**src/rtl/cgra_inj_pkg.sv**
```systemverilog
// Shared definitions for the CPU-side CGRA packet injector.
// Holds packet/bus widths, the MMIO address map, status register bit
// positions and the packed CGRA packet type.
package cgra_inj_pkg;

   localparam int unsigned PKT_HDR_W  = 27;
   localparam int unsigned MCGR_PAY_W = 158;
   localparam int unsigned PKT_W      = PKT_HDR_W + MCGR_PAY_W;
   localparam int unsigned BUS_W      = 32;
   localparam int unsigned NWORDS     = (PKT_W + BUS_W - 1) / BUS_W;
   // Bits of the packet held in the last staging word.
   localparam int unsigned LAST_W     = PKT_W - (NWORDS - 1) * BUS_W;

   localparam logic [2:0] ADDR_COMMIT = 3'd6;
   localparam logic [2:0] ADDR_STATUS = 3'd7;

   localparam int unsigned ST_FULL_BIT  = 8;
   localparam int unsigned ST_EMPTY_BIT = 9;
   localparam int unsigned ST_OVF_BIT   = 10;
   localparam int unsigned ST_DROP_LSB  = 16;

   typedef struct packed {
      logic [PKT_HDR_W-1:0]  hdr;
      logic [MCGR_PAY_W-1:0] payload;
   } cgra_pkt_t;

endpackage

```
**src/rtl/cgra_pkt_injector_if.sv**
```systemverilog
// MMIO bus and CGRA send-port signal bundle for cgra_pkt_injector.
//   bus_wr_en/addr/data : CPU write port
//   bus_rd_en/addr      : CPU read request, bus_rd_data registered reply
//   send_pkt__msg/val   : packet at FIFO head toward the CGRA
//   send_pkt__rdy       : CGRA accepts the packet
// slave  : injector view.  master : CPU + CGRA view.
interface cgra_pkt_injector_if;
   import cgra_inj_pkg::*;

   logic             bus_wr_en;
   logic [2:0]       bus_wr_addr;
   logic [BUS_W-1:0] bus_wr_data;
   logic             bus_rd_en;
   logic [2:0]       bus_rd_addr;
   logic [BUS_W-1:0] bus_rd_data;
   logic [PKT_W-1:0] send_pkt__msg;
   logic             send_pkt__val;
   logic             send_pkt__rdy;

   modport slave (
      input  bus_wr_en, bus_wr_addr, bus_wr_data,
      input  bus_rd_en, bus_rd_addr,
      output bus_rd_data,
      output send_pkt__msg, send_pkt__val,
      input  send_pkt__rdy
   );

   modport master (
      output bus_wr_en, bus_wr_addr, bus_wr_data,
      output bus_rd_en, bus_rd_addr,
      input  bus_rd_data,
      input  send_pkt__msg, send_pkt__val,
      output send_pkt__rdy
   );

endinterface

```
**src/rtl/cgra_inj_fifo.sv**
```systemverilog
// DEPTH x W packet FIFO with registered storage and no bypass path.
//   clk, reset       : clock, async active-high reset (clears storage too)
//   push, push_data  : write; caller only pushes when !full or popping
//   pop              : read; caller only pops when !empty
//   head             : entry at the read pointer, straight from storage
//   count/full/empty : occupancy
module cgra_inj_fifo
   import cgra_inj_pkg::*;
#(
   parameter int unsigned DEPTH = 4,
   parameter int unsigned W     = PKT_W
) (
   input  logic                       clk,
   input  logic                       reset,
   input  logic                       push,
   input  logic [W-1:0]               push_data,
   input  logic                       pop,
   output logic [W-1:0]               head,
   output logic [$clog2(DEPTH+1)-1:0] count,
   output logic                       full,
   output logic                       empty
);

   localparam int unsigned AW = $clog2(DEPTH);
   localparam int unsigned CW = $clog2(DEPTH + 1);

   logic [W-1:0]  mem [DEPTH];
   logic [AW-1:0] wr_ptr;
   logic [AW-1:0] rd_ptr;

   // DEPTH is a power of two, so pointers wrap by natural overflow.
   always_ff @(posedge clk or posedge reset) begin
      if (reset) begin
         for (int unsigned i = 0; i < DEPTH; i++) mem[i] <= '0;
         wr_ptr <= '0;
         rd_ptr <= '0;
         count  <= '0;
      end else begin
         if (push) begin
            mem[wr_ptr] <= push_data;
            wr_ptr      <= wr_ptr + 1'b1;
         end
         if (pop) rd_ptr <= rd_ptr + 1'b1;
         case ({push, pop})
            2'b10:   count <= count + 1'b1;
            2'b01:   count <= count - 1'b1;
            default: count <= count;
         endcase
      end
   end

   assign head  = mem[rd_ptr];
   assign full  = (count == CW'(DEPTH));
   assign empty = (count == '0);

endmodule

```
**src/rtl/cgra_pkt_injector.sv**
```systemverilog
// CPU-side transmitter for the multi-CGRA recv_from_cpu_pkt port.
// The CPU fills six staging words over MMIO, then commits; each commit
// queues the staged packet in a FIFO that drains over val/rdy.
//   clk, reset : clock, async active-high reset
//   bus        : MMIO write/read port and send_pkt val/rdy port (slave)
// Address map: 0..5 staging words, 6 commit / sent_count,
// 7 status / overflow clear.
module cgra_pkt_injector
   import cgra_inj_pkg::*;
#(
   parameter int unsigned DEPTH = 4
) (
   input  logic                 clk,
   input  logic                 reset,
   cgra_pkt_injector_if.slave   bus
);

   localparam int unsigned CW = $clog2(DEPTH + 1);
   localparam logic [BUS_W-1:0] LAST_MASK = {{(BUS_W-LAST_W){1'b0}}, {LAST_W{1'b1}}};

   logic [BUS_W-1:0] stage_q [NWORDS];
   cgra_pkt_t        stage_pkt;
   logic [CW-1:0]    fifo_count;
   logic             fifo_full;
   logic             fifo_empty;
   logic             pop;
   logic             commit;
   logic             push;
   logic             drop;
   logic             clr;
   logic             overflow;
   logic [15:0]      drop_count;
   logic [31:0]      sent_count;
   logic [BUS_W-1:0] status;
   logic [BUS_W-1:0] rd_word;

   assign stage_pkt = {stage_q[5][LAST_W-1:0], stage_q[4], stage_q[3],
                       stage_q[2], stage_q[1], stage_q[0]};

   assign pop    = bus.send_pkt__val & bus.send_pkt__rdy;
   assign commit = bus.bus_wr_en && (bus.bus_wr_addr == ADDR_COMMIT) && bus.bus_wr_data[0];
   // A full FIFO still accepts a commit when the head leaves on the same edge.
   assign push   = commit && (!fifo_full || pop);
   assign drop   = commit && fifo_full && !pop;
   assign clr    = bus.bus_wr_en && (bus.bus_wr_addr == ADDR_STATUS) && bus.bus_wr_data[ST_OVF_BIT];

   // Staging words; unused upper bits of the last word are stored as 0.
   always_ff @(posedge clk or posedge reset) begin
      if (reset) begin
         for (int unsigned k = 0; k < NWORDS; k++) stage_q[k] <= '0;
      end else if (bus.bus_wr_en && (bus.bus_wr_addr < 3'(NWORDS))) begin
         if (bus.bus_wr_addr == 3'(NWORDS - 1))
            stage_q[bus.bus_wr_addr] <= bus.bus_wr_data & LAST_MASK;
         else
            stage_q[bus.bus_wr_addr] <= bus.bus_wr_data;
      end
   end

   cgra_inj_fifo #(
      .DEPTH (DEPTH),
      .W     (PKT_W)
   ) u_fifo (
      .clk       (clk),
      .reset     (reset),
      .push      (push),
      .push_data (stage_pkt),
      .pop       (pop),
      .head      (bus.send_pkt__msg),
      .count     (fifo_count),
      .full      (fifo_full),
      .empty     (fifo_empty)
   );

   assign bus.send_pkt__val = !fifo_empty;

   always_ff @(posedge clk or posedge reset) begin
      if (reset) begin
         overflow   <= 1'b0;
         drop_count <= '0;
         sent_count <= '0;
      end else begin
         if (drop) begin
            overflow <= 1'b1;
            if (drop_count != '1) drop_count <= drop_count + 1'b1;
         end else if (clr) begin
            overflow   <= 1'b0;
            drop_count <= '0;
         end
         if (pop) sent_count <= sent_count + 1'b1;
      end
   end

   always_comb begin
      status               = '0;
      status[7:0]          = 8'(fifo_count);
      status[ST_FULL_BIT]  = fifo_full;
      status[ST_EMPTY_BIT] = fifo_empty;
      status[ST_OVF_BIT]   = overflow;
      status[31:16]        = drop_count;
   end

   always_comb begin
      rd_word = '0;
      if (bus.bus_rd_addr < 3'(NWORDS))
         rd_word = stage_q[bus.bus_rd_addr];
      else if (bus.bus_rd_addr == ADDR_COMMIT)
         rd_word = sent_count;
      else
         rd_word = status;
   end

   // Registered read: captures pre-edge state, so same-edge writes are unseen.
   always_ff @(posedge clk or posedge reset) begin
      if (reset)              bus.bus_rd_data <= '0;
      else if (bus.bus_rd_en) bus.bus_rd_data <= rd_word;
   end

endmodule
```
**src/flat_wrapper.sv**
```systemverilog
// flat-port wrapper written by rule: the top's interface ports become plain ports
module cgra_pkt_injector_flat import cgra_inj_pkg::*;
#(
   parameter int unsigned DEPTH = 4
)
  (clk, reset, bus_bus_wr_en, bus_bus_wr_addr, bus_bus_wr_data, bus_bus_rd_en, bus_bus_rd_addr, bus_bus_rd_data, bus_send_pkt__msg, bus_send_pkt__val, bus_send_pkt__rdy);
  cgra_pkt_injector_if bus_i ();
  input  logic clk;
  input  logic reset;
  input wire logic [$bits(bus_i.bus_wr_en)-1:0] bus_bus_wr_en;
  input wire logic [$bits(bus_i.bus_wr_addr)-1:0] bus_bus_wr_addr;
  input wire logic [$bits(bus_i.bus_wr_data)-1:0] bus_bus_wr_data;
  input wire logic [$bits(bus_i.bus_rd_en)-1:0] bus_bus_rd_en;
  input wire logic [$bits(bus_i.bus_rd_addr)-1:0] bus_bus_rd_addr;
  output wire logic [$bits(bus_i.bus_rd_data)-1:0] bus_bus_rd_data;
  output wire logic [$bits(bus_i.send_pkt__msg)-1:0] bus_send_pkt__msg;
  output wire logic [$bits(bus_i.send_pkt__val)-1:0] bus_send_pkt__val;
  input wire logic [$bits(bus_i.send_pkt__rdy)-1:0] bus_send_pkt__rdy;
  assign bus_i.bus_wr_en = bus_bus_wr_en;
  assign bus_i.bus_wr_addr = bus_bus_wr_addr;
  assign bus_i.bus_wr_data = bus_bus_wr_data;
  assign bus_i.bus_rd_en = bus_bus_rd_en;
  assign bus_i.bus_rd_addr = bus_bus_rd_addr;
  assign bus_bus_rd_data = bus_i.bus_rd_data;
  assign bus_send_pkt__msg = bus_i.send_pkt__msg;
  assign bus_send_pkt__val = bus_i.send_pkt__val;
  assign bus_i.send_pkt__rdy = bus_send_pkt__rdy;
  cgra_pkt_injector #(.DEPTH(DEPTH)) u_core (.clk(clk), .reset(reset), .bus(bus_i));
endmodule
```
**config.mk**
```make
export PLATFORM = asap7
export DESIGN_NAME = cgra_pkt_injector_flat
export DESIGN_NICKNAME = d
export VERILOG_FILES = /design/src/rtl/cgra_inj_pkg.sv /design/src/rtl/cgra_pkt_injector_if.sv /design/src/rtl/cgra_inj_fifo.sv /design/src/rtl/cgra_pkt_injector.sv /design/src/flat_wrapper.sv
export SDC_FILE = /design/constraint.sdc
export NUM_CORES = 2
export LEC_CHECK = 0
export BUFFER_PORTS_ARGS = -buffer_cell BUFx4_ASAP7_75t_R
export CAP_MARGIN = 15
export CORE_MARGIN = 1.5
export CORE_UTILIZATION = 52
export CORNER = BC
export CTS_CLUSTER_DIAMETER = 10
export CTS_CLUSTER_SIZE = 16
export DETAILED_ROUTE_END_ITERATION = 16
export GPL_ROUTABILITY_DRIVEN = 0
export GPL_TIMING_DRIVEN = 0
export HOLD_SLACK_MARGIN = 12.0
export PLACE_DENSITY = 0.71
export SKIP_CTS_REPAIR_TIMING = 1
export SYNTH_ARGS = -nofsm -noshare
export SYNTH_HDL_FRONTEND = slang
export SYNTH_HIERARCHICAL = 1
export SYNTH_MINIMUM_KEEP_SIZE = 0
export SYNTH_SLANG_ARGS = --single-unit
```
**constraint.sdc**
```tcl
# times in ps, capacitances in fF
create_clock -name clk -period 1620 [get_ports clk]
set_input_delay 81 -clock clk [delete_from_list [all_inputs] [get_ports clk]]
set_output_delay 81 -clock clk [all_outputs]
set_load 1 [all_outputs]
```
* Yosys cells after proc, flatten, opt, wreduce, memory -nomap -nowiden
Index checks and enable logic that the tools add are counted.
** Storage, ports and cells
- Flip-flop bits (word level) :: 1020
- Output and inout port bits :: 218
** Operators by class
- Reductions and logical operators :: 18
- Multiplexer cells :: 22
- Eq/ne operators :: 9
- $add $sub $neg :: 6
- $lt $le $gt $ge :: 8
- Bitwise gates (word level) :: 5
** Operators by type and width (number)
- bitwise mux 740 bit :: 1
- two-way mux 185 bit :: 3
- bitwise mux 192 bit :: 2
- binary-select mux 185 bit (select 2 bit) :: 1
- demux 185 bit (select 2 bit) :: 1
- two-way mux 192 bit :: 1
- two-way mux 32 bit :: 5
- binary-select mux 32 bit (select 3 bit) :: 1
- demux 32 bit (select 3 bit) :: 1
- two-way mux 16 bit :: 3
- adder 32 x 1 -> 32 bit (second input constant) :: 1
- adder 16 x 1 -> 16 bit (second input constant) :: 1
- inequality test 16 bit (second input constant) :: 1
- == test 3 bit (second input constant) :: 5
- logical AND 1 bit :: 10
- >= comparator 4 bit (second input constant) :: 2
- inverter 3 -> 4 bit :: 2
- >= comparator 3 bit (second input constant) :: 2
- less-than comparator 3 bit (second input constant) :: 2
- inverter 2 -> 3 bit :: 2
- one-hot mux 3 bit (2 select lines) :: 1
- adder 2 x 1 -> 2 bit (second input constant) :: 2
- less-than comparator 4 x 1 -> 1 bit (second input constant) :: 1
- nonzero test 2 bit :: 2
- 12 further kinds :: 15

* Depth between registers and ports, before layout
- Depth after elaboration :: 7
- Gate-level depth with buffers :: 11
- Depth with buffers taken out :: 8

* By module
Netlist, hierarchy kept.
** By module, submodules not included
- cgra_inj_fifo :: area an instance 553.355 sq um, seq. area each 283.173 sq um, times used 1, cells an instance 3658
- cgra_pkt_injector :: area an instance 206.088 sq um, seq. area each 100.835 sq um, times used 1, cells an instance 1485

* Worst setup path before layout
Ideal clock, no wire load.
- Path kind :: input port to flip-flop
- From :: input bus_bus_wr_addr[0]
- To :: register u_core/u_fifo/mem[100] (netlist name)
- Arrival time :: 266.2 ps
- Library setup time :: 14.7 ps
- Slack :: 1339.2 ps
- Stages :: 10
- Cell sequence :: INVx1 > AND5x1 > AND2x2 > INVx2 > OR3x1 > BUFx3 > BUFx12f > BUFx12f > NAND2x1 > OA21x2
** On the way
- Word-level cells in the longest chain between the ends :: 4
** Ends and longest elaborated chain
- start, declared :: RTL line flat_wrapper.sv:11 : input wire logic [$bits(bus_i.bus_wr_addr)-1:0] bus_bus_wr_addr;
- == test 3 bit :: RTL line cgra_pkt_injector.sv:41 : assign commit = bus.bus_wr_en && (bus.bus_wr_addr == ADDR_COMMIT) && bus.bus_wr_data[0];
- logical AND 1 bit (2 in a row) :: RTL line cgra_pkt_injector.sv:41
- logical AND 1 bit :: RTL line cgra_pkt_injector.sv:43 : assign push = commit && (!fifo_full || pop);
- net u_core.push :: RTL line cgra_pkt_injector.sv:28 : logic push;
- end signal, assigned by index :: RTL line cgra_inj_fifo.sv:40 : mem[wr_ptr] <= push_data;
- end, declared :: RTL line cgra_inj_fifo.sv:27 : logic [W-1:0] mem [DEPTH];
The timed path passes the listed nets, and every way through them passes these cells.
A chain may end at the register's enable or synchronous reset.

* Final worst setup path
- From :: register u_core.u_fifo.rd_ptr[0]
- To :: output bus_send_pkt__msg[127]
** On the way
- Word-level cells in the longest chain between the ends :: 4
** Ends and longest elaborated chain
- start, declared :: RTL line cgra_inj_fifo.sv:29 : logic [AW-1:0] rd_ptr;
- start signal, assigned :: RTL line cgra_inj_fifo.sv:43 : if (pop) rd_ptr <= rd_ptr + 1'b1;
- inverter 2 -> 3 bit (not written as such) :: RTL line cgra_inj_fifo.sv:52 : assign head = mem[rd_ptr];
- binary-select mux 185 bit (select 2 bit) :: RTL line cgra_inj_fifo.sv:52
- two-way mux 185 bit (not written as such) (2 in a row) :: RTL line cgra_inj_fifo.sv:52
- end, declared :: RTL line flat_wrapper.sv:16 : output wire logic [$bits(bus_i.send_pkt__msg)-1:0] bus_send_pkt__msg;
No other way between the ends. The select of a mux whose other input is x is not followed.

==> summary.txt <==
Placed design
  • Port buffer count: 258
  • Final HPWL DP: 15400 um
  • Cells after DPL: 6785
  • Placed Area: 847 um^2

STA
  • RSZ-0062 raised after global routing: no
  • Setup Viol. Count Final: 0
  • Fin crit period: 408 ps
  • Measured slew at the worst slew-check pin: 142 ps
  • Slew headroom: 55.6%
  • Fin crit share: 25.2%
  • Skew final: 8.89 ps
  • Slew Limit Fails: 0
  • F_max: 2450 MHz
  • Final hold violations: 0

Routing
  • DR vias/cell: 7.92
  • Antenna Nets Post-Route: 0
  • M2 Wirelength: 6970 um
  • M3 Routed Length: 10200 um
  • Routed WL: 20800 um
  • Initial DRC Count: 1529
  • Drt pass-1 iters: 4
  • Routed length per instance: 3.03 um
  • # DRC: 0
  • Via Count: 54400
  • M4 WL post-DR: 2870 um

Logic synthesis
  • Yosys warnings: 34
  • Register area share after synthesis: 50.6%
  • Post-Synthesis Cells: 5143
  • Mapped cell area: 759 um^2
  • Mean Syn Cell Area: 0.148 um^2
  • Netlist cell types: 40
  • Yosys reg bits: 1013

Setup path
  • CP required: 1539 ps
  • Element type at the critical path start: flop
  • CP Cell Sequence: BUFx3 > INVx1 > BUFx2 > BUFx2 > OAI21x1 > AO21x1 > BUFx4
  • CP delay by family, top: buffers and inverters
  • CP max FO: 10
  • CP Class: reg2out
  • Buf+Inv Stages, Crit Path: 5
  • Most used cell, CP: BUFx2
  • Critical Path Slowest Stage Cell: BUFx2
  • Crit. End Element: primary output
  • Reg2reg start: u_core/u_fifo/count[1]$_DFFE_PP0P_
  • CP Launch Point: u_core/u_fifo/rd_ptr[0]$_DFFE_PP0P_
  • CP Data Arrival Time: 327 ps
  • CP peak stage delay: 47 ps

Power and ir drop
  • Tot Pwr: 0.00397 W
  • PwrDens: 4560 nW/um^2
  • Clock network fraction of design power: 18.7%
  • Worst VDD drop: 2.44 mV
  • Combinational share of power: 44.2%
  • Sw power: 0.00135 W
  • Sw frac: 34.0%
  • Reg power frac: 37.1%
  • Internal: 0.00262 W
  • Leak: 505 nW

Cells and area
  • Filler cell count: 7734
  • Layout Nets: 6550
  • Final Non-Filler Cells: 6865
  • Proportion of layout cells with a drive suffix above 1: 34.0%
  • Core Util, Final: 59.9%
  • Most frequent cells in the layout: 1191 x NAND2x1, 1013 x DFFASRHQNx1, 1013 x TIEHIx1, 944 x OA21x2, 455 x INVx1
  • P&R area growth vs syn: 14.6%
  • Diodes inserted: 0
  • Multi-input gate area: 322 um^2
  • Commonest non-fill, non-tap cell in the layout: NAND2x1
  • Final instance area: 870 um^2
  • Sequential Area: 384 um^2

Global routing
  • First-pass GRT wire length: 29700 um
  • Layer with the highest usage: M2
  • Vias in the first global route: 46500
  • GRT overflow: 0
  • M3 Usage GRT: 28.9%
  • GRT Total Usage: 14.2%
  • Largest net degree at the start of global routing: 63
  • Grt M4 use: 4.27%
  • Grt M2 use: 33.7%

Status
  • Status: finished, final reports clean

Hold path
  • Min-Delay Path Class: in2async

Clock tree
  • Clk buf depth: 3
  • Number of buffers created by CTS: 73
  • Worst-Skew Late Latency: 82 ps
  • H-tree levels: 3
  • CTS tree: done
  • CTS clock-pin slew for the worst setup and hold paths: 12 ps
  • Root Driver: BUFx8
  • Clock sink count: 1013

Die
  • Std-Cell Rows: 141
  • Die ar.: 1700 um^2
  • Boundary pin count: 261
  • Core Box Area: 1450 um^2
  • Starting Density: 52.3%
  • Chip width: 41.2 um
  • Die Y-Extent: 41.2 um

Flow run
  • Max-Cap Viols: 0
## worst paths after layout
path | end | slack, ps | cells after the start
min in group clk | u_core/stage_pkt[26]$_DFFE_PP0P_ | 29 | 2
worst min-delay path | u_core/u_fifo/mem[589]$_DFFE_PP0P_ | 18 | 2
worst min register to register | u_core/overflow$_DFFE_PP0P_ | 42 | 1
worst max-delay path | bus_send_pkt__msg[127] | 1212 | 7
max in group asynchronous | u_core/u_fifo/mem[686]$_DFFE_PP0P_ | 1341 | 7
worst max register to register | u_core/u_fifo/mem[584]$_DFFE_PP0P_ | 1265 | 10
## cell usage after synthesis, drive strengths merged
cell          n  share of area (%)
NAND2      1192                 14
DFFASRHQN  1013                 51
OA21        944                 13
INV         458                2.6
BUF         376                4.4
AO21        262                3.0
OA211       262                4.0
OR2         191                2.2
OAI21       190                2.9
NOR2         50               0.58
OR3          49               0.57
XNOR2        29               0.61
OR4          24               0.33
AND2         21               0.24
AND3         11               0.13
AO222        10               0.23
OR5          10               0.16
AO22          9               0.16
AO221         8               0.16
XOR2          8               0.17
AO32          6              0.092
AND4          4              0.054
AOI211        3              0.069
AOI221        3              0.081
AND5          2              0.031
AOI21         2              0.031
OA22          2              0.038
TIEHI         2              0.012
AOI22         1              0.019
NOR3          1              0.021
## metal layers
layer,share of wire (%),vias to the layer above
M6,0.10,4
M5,3.3,19
M3,49,4317
M4,14,473
M2,34,31100
M1,-,18500
M7,0.072,-
## cell families after synthesis
family	after synthesis	share of synthesized area (%)
other	2	0.0115
buffers and inverters	834	7.08
AOI/OAI and AO/OA	1702	23.5
xor gates and xnor gates	37	0.781
DFF	1013	50.6
and+or+nand+nor	1555	18.0
## stage by stage
stage          worst slack, ps  setup TNS, ps  hold WS [ps]
2_1_floorplan             95.7              0          36.8
3_3_place_gp              -406        -222274          41.3
3_5_place_dp              1248              0          41.5
4_1_cts                   1216              0          10.9
5_1_grt                   1203              0          12.5
6_report                  1212              0          18.3
## power by group through the flow
stage / Combinational [W] / Sequential (W) / Clock [W]
2_1_floorplan: 0.00132 / 0.00154 / 0
3_3_place_gp: 0.00173 / 0.00160 / 0
6_report: 0.00175 / 0.00147 / 0.000744
3_5_place_dp: 0.00175 / 0.00148 / 0
5_1_grt: 0.00182 / 0.00148 / 0.000770
4_1_cts: 0.00175 / 0.00147 / 0.000743
## registers in the layout, indices dropped and copies added, names as in the netlist
signal / cells
u_core/u_fifo/mem: 740
u_core/overflow: 1
u_core/u_fifo/rd_ptr: 2
u_core/u_fifo/wr_ptr: 2
u_core/sent_count: 32
u_core/drop_count: 16
u_core/stage_pkt: 185
u_core/u_fifo/count: 3
u_core/bus.bus_rd_data: 32
## area by class of cell
class                           instances  share of cell area [%]
Tie cell                             1013                    5.09
Inverter                              458                    2.31
Clock inverter                          5                  0.0704
Buffer                                376                    3.88
Clock buffer                           75                    2.61
Tap cell                              353                    1.18
Timing Repair Buffer                  278                    3.76
Multi-Input combinational cell       3294                    37.0
Sequential cell                      1013                    44.1
Note: power is estimated with default switching activity, not from simulation.
